`src/rtl/core_writeback.sv`:
```
// Writeback stage of the i2d core: retires ALU results and load data into the
// register file and publishes the registered forwarding value to decode.
module core_writeback #(
    parameter int DATA_W       = 32,
    parameter int REG_AW       = 5,
    parameter int LOAD_TIMEOUT = 16
) (
    input  logic              clk,
    input  logic              rst,
    input  logic              ex_valid,
    output logic              ex_ready,
    input  logic              ex_is_load,
    input  logic              ex_we,
    input  logic [REG_AW-1:0] ex_rd,
    input  logic [DATA_W-1:0] ex_alu_result,
    input  logic              lsu_rvalid,
    input  logic [DATA_W-1:0] lsu_rdata,
    input  logic [REG_AW-1:0] dec_ra,
    input  logic [REG_AW-1:0] dec_rb,
    output logic              rf_we,
    output logic [REG_AW-1:0] rf_waddr,
    output logic [DATA_W-1:0] rf_wdata,
    output logic [DATA_W-1:0] wb_data,
    output logic              fwd_a,
    output logic              fwd_b,
    output logic              bus_err
);

    typedef enum logic {
        IDLE      = 1'b0,
        LOAD_WAIT = 1'b1
    } state_e;

    localparam logic [7:0] CNT_LAST = 8'(LOAD_TIMEOUT - 1);

    state_e              state_q, state_d;
    logic [7:0]          cnt_q, cnt_d;
    logic [REG_AW-1:0]   pend_rd_q, pend_rd_d;
    logic                pend_we_q, pend_we_d;
    logic                wb_valid_q, wb_valid_d;
    logic                wb_we_q, wb_we_d;
    logic [REG_AW-1:0]   wb_rd_q, wb_rd_d;
    logic [DATA_W-1:0]   wb_data_q, wb_data_d;
    logic                bus_err_q, bus_err_d;

    // State register and retired-instruction registers
    always_ff @(posedge clk or negedge rst) begin
        if (!rst) begin
            state_q    <= IDLE;
            cnt_q      <= 8'd0;
            pend_rd_q  <= {REG_AW{1'b0}};
            pend_we_q  <= 1'b0;
            wb_valid_q <= 1'b0;
            wb_we_q    <= 1'b0;
            wb_rd_q    <= {REG_AW{1'b0}};
            wb_data_q  <= {DATA_W{1'b0}};
            bus_err_q  <= 1'b0;
        end else begin
            state_q    <= state_d;
            cnt_q      <= cnt_d;
            pend_rd_q  <= pend_rd_d;
            pend_we_q  <= pend_we_d;
            wb_valid_q <= wb_valid_d;
            wb_we_q    <= wb_we_d;
            wb_rd_q    <= wb_rd_d;
            wb_data_q  <= wb_data_d;
            bus_err_q  <= bus_err_d;
        end
    end

    // Next-state logic: accept, wait for load data, or abandon on timeout
    always_comb begin
        state_d    = state_q;
        cnt_d      = cnt_q;
        pend_rd_d  = pend_rd_q;
        pend_we_d  = pend_we_q;
        wb_valid_d = 1'b0;
        wb_we_d    = wb_we_q;
        wb_rd_d    = wb_rd_q;
        wb_data_d  = wb_data_q;
        bus_err_d  = 1'b0;
        case (state_q)
            IDLE: begin
                if (ex_valid) begin
                    if (ex_is_load) begin
                        pend_rd_d = ex_rd;
                        pend_we_d = ex_we && (ex_rd != {REG_AW{1'b0}});
                        cnt_d     = 8'd0;
                        state_d   = LOAD_WAIT;
                    end else begin
                        wb_valid_d = 1'b1;
                        wb_rd_d    = ex_rd;
                        wb_we_d    = ex_we && (ex_rd != {REG_AW{1'b0}});
                        wb_data_d  = ex_alu_result;
                    end
                end else begin
                    state_d = IDLE;
                end
            end
            LOAD_WAIT: begin
                // A response on the final cycle still retires; it beats the timeout
                if (lsu_rvalid) begin
                    wb_valid_d = 1'b1;
                    wb_rd_d    = pend_rd_q;
                    wb_we_d    = pend_we_q;
                    wb_data_d  = lsu_rdata;
                    state_d    = IDLE;
                end else if (cnt_q == CNT_LAST) begin
                    bus_err_d = 1'b1;
                    state_d   = IDLE;
                end else begin
                    cnt_d = cnt_q + 8'd1;
                end
            end
            default: begin
                state_d = IDLE;
            end
        endcase
    end

    assign ex_ready = (state_q == IDLE);
    assign rf_we    = wb_valid_q && wb_we_q;
    assign rf_waddr = wb_rd_q;
    assign rf_wdata = wb_data_q;
    assign wb_data  = wb_data_q;
    // wb_we_q is already cleared for r0, so r0 never forwards
    assign fwd_a    = wb_valid_q && wb_we_q && (wb_rd_q == dec_ra);
    assign fwd_b    = wb_valid_q && wb_we_q && (wb_rd_q == dec_rb);
    assign bus_err  = bus_err_q;

endmodule

```
`config.mk`:
```
export PLATFORM = ihp-sg13g2
export DESIGN_NAME = core_writeback
export DESIGN_NICKNAME = d
export VERILOG_FILES = /design/src/rtl/core_writeback.sv
export SDC_FILE = /design/constraint.sdc
export NUM_CORES = 1
export LEC_CHECK = 0
export ABC_AREA = 1
export BUFFER_PORTS_ARGS = -buffer_cell sg13g2_buf_1
export CAP_MARGIN = 20
export CORE_ASPECT_RATIO = 2
export CORE_MARGIN = 25
export CORE_UTILIZATION = 30
export DETAILED_ROUTE_END_ITERATION = 6
export PLACE_DENSITY = 0.58
export SLEW_MARGIN = 25
export SYNTH_ARGS = -nofsm -noshare
export SYNTH_HDL_FRONTEND = slang
export SYNTH_SLANG_ARGS = --single-unit
```
`constraint.sdc`:
```
create_clock -name clk -period 1.1 [get_ports clk]
set_clock_uncertainty 0.2 [all_clocks]
set_input_delay 0 -clock clk [delete_from_list [all_inputs] [get_ports clk]]
set_output_delay 0 -clock clk [all_outputs]
set_load 0.02 [all_outputs]
```
==> results of run 1 <==
==> flip-flops by register name, indices dropped and copies added (netlist names) <==
signal and cells:
rf_wdata 32, bus_err 1, rf_waddr 5, pend_we_q 1
wb_we_q 1, pend_rd_q 5, state_q 1, wb_valid_q 1
cnt_q 8
==> power by group through the flow <==
stage | Combinational, W | Clock [W] | Sequential, W
4_1_cts | 0.00196 | 0.00111 | 0.00354
3_5_place_dp | 0.00175 | 0 | 0.00355
5_1_grt | 0.00221 | 0.00118 | 0.00359
3_3_place_gp | 0.00174 | 0 | 0.00354
2_1_floorplan | 0.000869 | 0 | 0.00370
6_report | 0.00203 | 0.00107 | 0.00354
==> cells in the final DEF, fill, tap and decap left out, drive strengths merged <==
master and count:
nand3b 3, nor2 9, nor4 3, nand2b 35, xor2 6, nor3 2
a22oi 3, inv 23, a21oi 10, nor2b 2, buf 238, mux2 4
dlygate4sd3 72, o21ai 81, nand2 56, dfrbpq 55, nand3 5
==> stage by stage <==
step                total power [W]  setup TNS, ns  worst slack [ns]  util, %
CTS                        0.006608       -0.04247          -0.01361    47.57
floorplan                  0.004572              0           0.02042        -
detailed placement         0.005304        -0.1616          -0.02811    38.72
finish                     0.006649       -0.01819          -0.01042    48.58
global route               0.006975        -0.5870          -0.09721    48.58
global placement           0.005274       -0.03308          -0.01595    38.72
==> metal layers <==
metal / track usage [%] / up-vias / routed length (um)
Metal2: 17.45 / 1413 / 9039
Metal3: 8.649 / 92 / 6288
Metal1: - / 1679 / -
Metal4: 0.2460 / 0 / 618
Metal5: 0 / - / 0
==> timing repair <==
action,in CTS,in global routing
pin swaps,4,12
endpoints found under the hold margin,49,0
hold buffers,72,0
setup buffers,6,6
setup endpoints to repair,22,53
gates resized for setup,18,26
==> area by class of cell <==
cell class,count,area (sq um)
clock buffer,9,212.3
clock inverter,1,5.443
fill,1007,8823
inverter,22,141.5
multi-input combinational,219,2068
sequential,55,2705
timing repair buffer,301,3202
==> kinds of logic after synthesis <==
group                     after synthesis  share of synthesized area, %
and+or+nand+nor                       115                         18.72
AOI/OAI and AO/OA                      94                         16.36
buffers and inverters                  72                         10.48
DFF                                    55                         51.39
xor gates and xnor gates                6                         1.661
muxes                                   4                         1.384
==> critical path, delay by kind of cell, from the launching register on <==
kind	cells	cell delay, ns
AO/OA/AOI/OAI	1	0.04
buffers and inverters	1	0.13
flip-flops	1	0.19
AND/OR/NAND/NOR	5	0.43
==> path summary, 6_finish.rpt <==
check,start,endpoint,slack (ns),cells past startpoint
worst max-delay path,cnt_q[0],cnt_q[5],-0.01,7
worst min-delay path,ex_is_load,wb_valid_q,0.002,5
worst max register to register,cnt_q[0],cnt_q[5],-0.01,7
worst min register to register,pend_rd_q[3],pend_rd_q[3],0.09,2
max in group asynchronous,rst,rf_wdata[8],0.10,4
min in group asynchronous,rst,rf_wdata[30],0.29,2
==> results.md, run 1 <==
- Outcome: finished, violations left
- Violations in the final reports: setup timing
- Vertical extent of the die: 237.0 um
- Final-report hold violation count: 0
- Data required time at the worst endpoint: 0.96 ns
- Cells taking the most area after synthesis: sg13g2_dfrbpq_1 (51%), sg13g2_o21ai_1 (14%), sg13g2_nand2_1 (6.8%)
- Maximum buffer depth of the clock tree: 2
- Combinational cell fraction of total power: 30.6%
- Sort of element at the end of the critical path: register
- Critical Path Fanout Max: 3
- Tmin final: 1.110 ns
- Routed WL per cell: 26.27 um
- Gpl congestion: 0.5768
- Violation count after the first detailed-routing iteration: 234
- GRT Util Overall: 6.335%
- Vias in the first global route: 3078
- Clock H-tree levels: 3
- Relative slew slack: 91.12%
- Static leakage power: 617.1 nW
- Top cell type by total area after synthesis: sg13g2_dfrbpq_1
- Count of input and output buffers: 158
- Netlist cell types: 23
- Clock latency reported for the late side of the worst-skew pair: 0.18 ns
- CTS tree: done
- Chip width: 143.5 um
- Data arrival time of the critical path: 0.97 ns
- Synthesized flop and latch total: 55
- Worst Hold Class: in2reg
- Layout-stage area growth over the synthesis result: 58.96%
- Total power per unit cell area: 797.7 nW/um^2
- Number of nets still failing antenna checks after routing: 0
- Iteration count of the initial detailed-routing pass: 4
- Total of endpoints with negative setup slack in the final report: 3
- Finished layout cell area: 8335 sq um
- Starting Density: 30.56%
- DIE AREA: 34000 sq um
- Global-route wire length before repair: 22870 um
- Portion of total power attributed to the clock network: 16.1%
- Cell area after technology mapping: 5244 sq um
- Sink Count: 55
- Post-synth top flop: sg13g2_dfrbpq_1
- Syn Inst Count: 346
- Count of vias placed by the detailed router: 3184
- Total half-perimeter wirelength after legalization and detailed placement: 12170 um
- Yosys warning total: 1
- Largest stage delay on the critical path: 0.19 ns
- Mean instance size in the synthesized netlist: 15.15 sq um
- Remaining global-route overflow: 0
- Average vias per placed instance: 5.245
- Synthesized net count: 431
- Layout cell share with drive strength beyond 1: 13.01%
- Critical Path, Cell by Cell: nand2_2 > nor2b_2 > nand3_1 > buf_2 > nor2_2 > nand3b_1 > o21ai_1
- Tap cell instance count: 0
- P_int: 0.004821 W
- Least-Margin Pin Slew: 0.2227 ns
- Cell with the most instances after synthesis: sg13g2_o21ai_1
- Final Routed Wirelength: 15950 um
- Cell area after placement: 6644 sq um
- Count of unresolved DRC violations after routing: 0
- Pin count of the biggest net entering global routing: 9
- Highest-delay cell along the critical path: sg13g2_dfrbpq_2
- Post-CTS clock slew at the launch and capture registers of the worst setup and hold paths: 0.03 ns
- Number of diodes added for antenna fixing: 0
- Net switching power figure: 0.001827 W
- Startpoint Class: register
- Register share of total power: 53.3%
- Area of the placeable core: 17160 sq um
- Fin crit share: 100.9%
- Post-synth top area share: 51.39%
- Placement row count: 49
- Master cell of the clock root buffer: sg13g2_buf_8
- Max-cap violation count: 0
- Proportion of total power due to net switching: 27.48%
- Crit path kind: reg2reg
- Final worst slack: -0.01042 ns
- Non-filler instance count after layout: 607
- Sequential fraction of the synthesis area: 51.39%
- IO Pins: 159
- Number of pins exceeding their max-slew limit in the final report: 0
- RSZ-0062 raised after global routing: yes
- Commonest cells in the synthesized netlist: sg13g2_o21ai_1 (81), sg13g2_dfrbpq_1 (55), sg13g2_nand2_1 (49)
- Final net count: 693
- Number of max-fanout violations in the final report: 0
- Fmax achieved: 0.9006 GHz
- Post-Route Hold Slack: 0.002043 ns
- Clock buffer count from CTS: 9
- Worst supply voltage drop on vdd: 0.01176 V
- Number of instances in the placed design: 514
- Antenna violations before repair: 0
Note: power is estimated with default switching activity, not from simulation.
==> run 2, diff against run 1 <==
--- a/config.mk
+++ b/config.mk
@@ -8,11 +8,12 @@
 export ABC_AREA = 1
 export BUFFER_PORTS_ARGS = -buffer_cell sg13g2_buf_1
 export CAP_MARGIN = 20
-export CORE_ASPECT_RATIO = 2
+export CORE_ASPECT_RATIO = 0.6
 export CORE_MARGIN = 25
-export CORE_UTILIZATION = 30
+export CORE_UTILIZATION = 43
 export DETAILED_ROUTE_END_ITERATION = 6
-export PLACE_DENSITY = 0.58
+export PLACE_DENSITY = 0.79
+export SKIP_CTS_REPAIR_TIMING = 1
 export SLEW_MARGIN = 25
 export SYNTH_ARGS = -nofsm -noshare
 export SYNTH_HDL_FRONTEND = slang
==> run 2 against run 1 <==
The flow finishes with violations (hold timing, setup timing). Non-clock buffer count increased by 3. Global-route usage increased by 0.46 points. Routed wire length increased by 4.2%. Flip-flop and latch count unchanged. Worst hold slack got worse by 0.052 ns. First-iteration DRC count decreased by 25%. Cell area increased by 1.0%. Combinational power about the same. Power increased by 0.27%. Sequential share of layout area decreased by 0.33 points. Clock power about the same. Critical endpoint is now cnt_q[6]. Largest power group unchanged.
==> results.md, run 2 (same netlist as run 1, synthesis figures left out) <==
- Outcome: finished, violations left
- Violations in the final reports: hold timing, setup timing
- Antenna violations before repair: 0
- Data required time at the worst endpoint: 0.96 ns
- Remaining global-route overflow: 0
- Number of pins exceeding their max-slew limit in the final report: 0
- Number of max-fanout violations in the final report: 0
- Data arrival time of the critical path: 1.02 ns
- Most common cell after layout, fill and taps aside: sg13g2_buf_1
- Average vias per placed instance: 5.454
- Commonest non-fill, non-tap cells in the layout: sg13g2_buf_1 (192), sg13g2_o21ai_1 (81), sg13g2_dlygate4sd3_1 (71)
- Least-Margin Pin Slew: 0.2070 ns
- Crit path kind: reg2reg
- Master cell of the clock root buffer: sg13g2_buf_8
- Count of vias placed by the detailed router: 3327
- Final net count: 696
- Fin crit share: 105.2%
- Worst supply voltage drop on vdd: 0.02450 V
- Violation count after the first detailed-routing iteration: 175
- Count of input and output buffers: 158
- IO Pins: 159
- Clock latency reported for the late side of the worst-skew pair: 0.17 ns
- Most frequent cell on the critical path: sg13g2_nand2_2
- Routed WL per cell: 27.24 um
- Count of unresolved DRC violations after routing: 0
- Total of endpoints with negative setup slack in the final report: 6
- Setup slack at placement: -0.06562 ns
- Tap cell instance count: 0
- Layout cell share with drive strength beyond 1: 13.61%
- FF+latch area: 2705 sq um
- Static leakage power: 288.0 nW
- Layout-stage area growth over the synthesis result: 60.59%
- Chip width: 192.6 um
- Flip-flop count of the largest register, all copies and words added: 32
- Sink Count: 55
- Critical Path Fanout Max: 8
- Finished layout cell area: 8421 sq um
- Tmin final: 1.158 ns
- Critical Path, Cell by Cell: nand2_2 > nor3_2 > nand2_2 > nand2_2 > nand2_2 > buf_1 > a21oi_2 > nor2_1
- Max-cap violation count: 0
- RSZ-0062 raised after global routing: yes
- Starting Density: 44.38%
- Post-Route Hold Slack: -0.05024 ns
- Highest-delay cell along the critical path: sg13g2_dfrbpq_2
- Post-CTS clock slew at the launch and capture registers of the worst setup and hold paths: 0.03 ns
- Vias in the first global route: 2953
- DIE AREA: 26100 sq um
- Relative slew slack: 91.74%
- Pin count of the biggest net entering global routing: 9
- Clock H-tree levels: 3
- Vertical extent of the die: 135.5 um
- Number of nets still failing antenna checks after routing: 0
- Largest stage delay on the critical path: 0.19 ns
- Number of diodes added for antenna fixing: 0
- Global-route wire length before repair: 19840 um
- Maximum buffer depth of the clock tree: 2
- Startpoint Class: register
- Area of the placeable core: 11820 sq um
- Worst Hold Class: in2reg
- Total half-perimeter wirelength after legalization and detailed placement: 11790 um
- Fill cell count: 557
- Final Routed Wirelength: 16620 um
- Sort of element at the end of the critical path: register
- Cell area after placement: 6563 sq um
- Area taken by multi-input logic gates: 2061 sq um
- Iteration count of the initial detailed-routing pass: 4
- Final-report hold violation count: 2
- Total power per unit cell area: 791.7 nW/um^2
- CTS tree: done
- GRT Util Overall: 6.794%
- Final worst slack: -0.05764 ns
- Clock buffer count from CTS: 9
- Gpl congestion: 0.6130
- Placement row count: 22
- Fmax achieved: 0.8638 GHz
run 2: cell types whose count changed in the layout (fill, tap and decap cells not counted), moves of 2 or more:
cell            previous run  this run
sg13g2_a21oi_1             6         8
sg13g2_a21oi_2             4         2
sg13g2_buf_8              26        28
sg13g2_nand2_1            48        46
sg13g2_nand2_2             8        10
run 2: metal layers:
layer   share of wire, %  routed length (um)  global-route usage [%]
Metal4               4.7                 775                       0
Metal2                53                8828                   15.48
Metal5             0.024                   4                       0
Metal3                42                7011                   12.07
run 2: cell type report:
class                   instances  area share, %
repair buffers                304          39.13
flip-flops and latches         55          32.13
multi-input cells             219          24.48
clock buffers                   9          2.521
inverters                      22          1.681
clock inverters                 1        0.06464
run 2: path summary, 6_finish.rpt:
path,startpoint,endpoint,slack (ns),cells past startpoint
min in group asynchronous,rst,cnt_q[3],0.26,3
setup / recovery,cnt_q[0],cnt_q[6],-0.06,8
setup reg to reg,cnt_q[0],cnt_q[6],-0.06,8
max in group asynchronous,rst,rf_wdata[20],0.07,4
hold / removal,lsu_rvalid,bus_err,-0.05,5
hold reg to reg,cnt_q[6],cnt_q[6],0.09,2
run 2: report_power, final:
group / switching [W] / internal (W) / total (W)
registers: 0.000232 / 0.00333 / 0.00356
clock network: 0.000452 / 0.000605 / 0.00106
logic: 0.00115 / 0.000903 / 0.00205
run 2: critical path: cells and delay by family (launching register included):
kind,cells,cell delay (ns)
buffers and inverters,1,0.11
and+or+nand+nor,6,0.48
AOI/OAI and AO/OA,1,0.06
DFF,1,0.19
run 2: through the flow:
stage	setup TNS (ns)	util [%]	power [W]	hold WS, ns	std cells
after floorplan	0	-	0.004572	-0.1030	346
after global placement	-0.004737	55.54	0.005182	0.008194	516
after detailed placement	-1.032	55.54	0.005246	0.01068	516
after CTS	-1.639	57.39	0.006303	-0.1788	526
after global routing	-1.369	71.27	0.006947	-0.03532	610
final	-0.2216	71.27	0.006667	-0.05024	610
==> run 3, diff against run 2 <==
--- a/config.mk
+++ b/config.mk
@@ -8,7 +8,7 @@
 export ABC_AREA = 1
 export BUFFER_PORTS_ARGS = -buffer_cell sg13g2_buf_1
 export CAP_MARGIN = 20
-export CORE_ASPECT_RATIO = 0.6
+export CORE_ASPECT_RATIO = 1.75
 export CORE_MARGIN = 25
 export CORE_UTILIZATION = 43
 export DETAILED_ROUTE_END_ITERATION = 6
==> run 3 against run 2 <==
Flip-flop and latch count did not move. Die area is 0.28% higher. First-iteration DRC count is 59% higher. Clock-buffer cell count did not move. Setup slack improved by 0.037 ns. Fmax increased by 3.3%. The run still ends with hold timing, setup timing unresolved. Largest power group unchanged. Sequential power about the same. Clock power hardly changed. Power fell by 1.9%.
==> results.md, run 3 (same netlist as run 1, synthesis figures left out) <==
- Least-Margin Pin Slew: 0.2369 ns
- Number of instances in the placed design: 508
- Largest stage delay on the critical path: 0.19 ns
- Clock buffer count from CTS: 9
- Clock H-tree levels: 3
- R2r startpoint: cnt_q[1]
- RSZ-0062 raised after global routing: yes
- GRT Util Overall: 6.974%
- Tap cell instance count: 0
- Crit path kind: reg2reg
- Pin count of the biggest net entering global routing: 9
- Final-report hold violation count: 3
- Highest-delay cell along the critical path: sg13g2_dfrbpq_2
- Area of the placeable core: 11860 sq um
- Maximum buffer depth of the clock tree: 2
- Most common cell after layout, fill and taps aside: sg13g2_buf_1
- Final net count: 687
- Starting Density: 44.22%
- IO Pins: 159
- Capturing element of the worst setup path: cnt_q[5]
- Iteration count of the initial detailed-routing pass: 4
- Final worst slack: -0.02069 ns
- Master cell of the clock root buffer: sg13g2_buf_8
- Number of pins exceeding their max-slew limit in the final report: 0
- Total of endpoints with negative setup slack in the final report: 2
- Non-filler instance count after layout: 601
- Sink Count: 55
- Worst Hold Class: in2reg
- Fmax achieved: 0.8923 GHz
- DIE AREA: 26170 sq um
- Worst-case register-to-register setup slack: -0.02 ns
- Data arrival time of the critical path: 0.97 ns
- Flip-flop count of the largest register, all copies and words added: 32
- Critical Path Fanout Max: 3
- Number of diodes added for antenna fixing: 0
- CTS tree: done
- Routed WL per cell: 27.04 um
- Commonest non-fill, non-tap cells in the layout: sg13g2_buf_1 (194), sg13g2_o21ai_1 (81), sg13g2_dlygate4sd3_1 (70)
- Total half-perimeter wirelength after legalization and detailed placement: 11660 um
- Tmin final: 1.121 ns
- Chip width: 133.5 um
- Total power per unit cell area: 809.9 nW/um^2
- R2R Path End: cnt_q[5]
- Number of nets still failing antenna checks after routing: 0
- Count of vias placed by the detailed router: 3296
- Antenna violations before repair: 0
- Post-Route Hold Slack: -0.09628 ns
- Count of input and output buffers: 158
- Vias in the first global route: 2741
- Final Routed Wirelength: 16250 um
- Vertical extent of the die: 196.1 um
- Violations in the final reports: hold timing, setup timing
- Number of max-fanout violations in the final report: 0
- Outcome: finished, violations left
- Gpl congestion: 0.5946
- Start point of the critical path: cnt_q[1]
- Average vias per placed instance: 5.484
- Remaining global-route overflow: 0
- Start point of the worst min-delay path: lsu_rvalid
- Max-cap violation count: 0
- Global-route wire length before repair: 19520 um
- FF-to-FF path depth: 7
- Clock latency reported for the late side of the worst-skew pair: 0.17 ns
- Static leakage power: 312.4 nW
- Sort of element at the end of the critical path: register
- Layout-stage area growth over the synthesis result: 54.08%
- Worst supply voltage drop on vdd: 0.006651 V
- Relative slew slack: 90.55%
- Critical Path, Cell by Cell: nand2_2 > nor2b_2 > nand3_1 > buf_2 > a21oi_2 > nand3b_1 > o21ai_1
- Fin crit share: 101.9%
- Violation count after the first detailed-routing iteration: 278
- Placement row count: 38
- End-of-flow core utilization: 68.13%
- Count of unresolved DRC violations after routing: 0
- Startpoint Class: register
- Post-CTS clock slew at the launch and capture registers of the worst setup and hold paths: 0.03 ns
- Data required time at the worst endpoint: 0.94 ns
- Layout cell share with drive strength beyond 1: 11.48%
run 3: per-layer routing:
metal   GRT usage (%)  vias up  wire [um]
Metal2          19.04     1482       9118
Metal5              0        -          0
Metal4              0        0       1319
Metal1              -     1660          -
Metal3          9.842      154       5814
run 3: layout make-up:
| type | instances | area, sq um |
|---|---|---|
| clock buffers | 9 | 212.3 |
| clock inverters | 1 | 5.443 |
| fillers | 538 | 3779 |
| inverters | 22 | 143.3 |
| multi-input cells | 219 | 2054 |
| flip-flops and latches | 55 | 2703 |
| repair buffers | 295 | 2961 |
run 3: critical path, delay by kind of cell (launching register included):
family / cells / cell delay [ns]
AND/OR/NAND/NOR: 4 / 0.35
flip-flops: 1 / 0.19
buffers and inverters: 1 / 0.14
AO/OA/AOI/OAI: 2 / 0.11
run 3: stage by stage:
step / TNS (ns) / power, W / hold slack (ns) / area (sq um) / setup WS [ns]
2_1_floorplan: 0 / 0.004572 / -0.1030 / 5244 / 0.02042
3_3_place_gp: -0.01523 / 0.005141 / 0.003614 / 6452 / -0.01021
3_5_place_dp: -0.3647 / 0.005192 / 0.01484 / 6452 / -0.03814
4_1_cts: -0.9215 / 0.006266 / -0.1757 / 6670 / -0.05578
5_1_grt: -1.322 / 0.006844 / -0.08635 / 8080 / -0.1053
6_report: -0.02558 / 0.006543 / -0.09628 / 8080 / -0.02069
run 3: worst min-delay path by stage:
stage                        end  slack [ns]  cells past startpoint
floorplan                bus_err       -0.10                      0
global placement    pend_rd_q[4]       0.004                      3
detailed placement  pend_rd_q[0]        0.01                      3
CTS                 pend_rd_q[0]       -0.18                      3
global route             bus_err       -0.09                      5
finish                   bus_err        -0.1                      5
run 3: power by group:
part           switching [W]  internal, W
sequential          0.000215      0.00333
combinational        0.00113     0.000806
clock               0.000462     0.000605
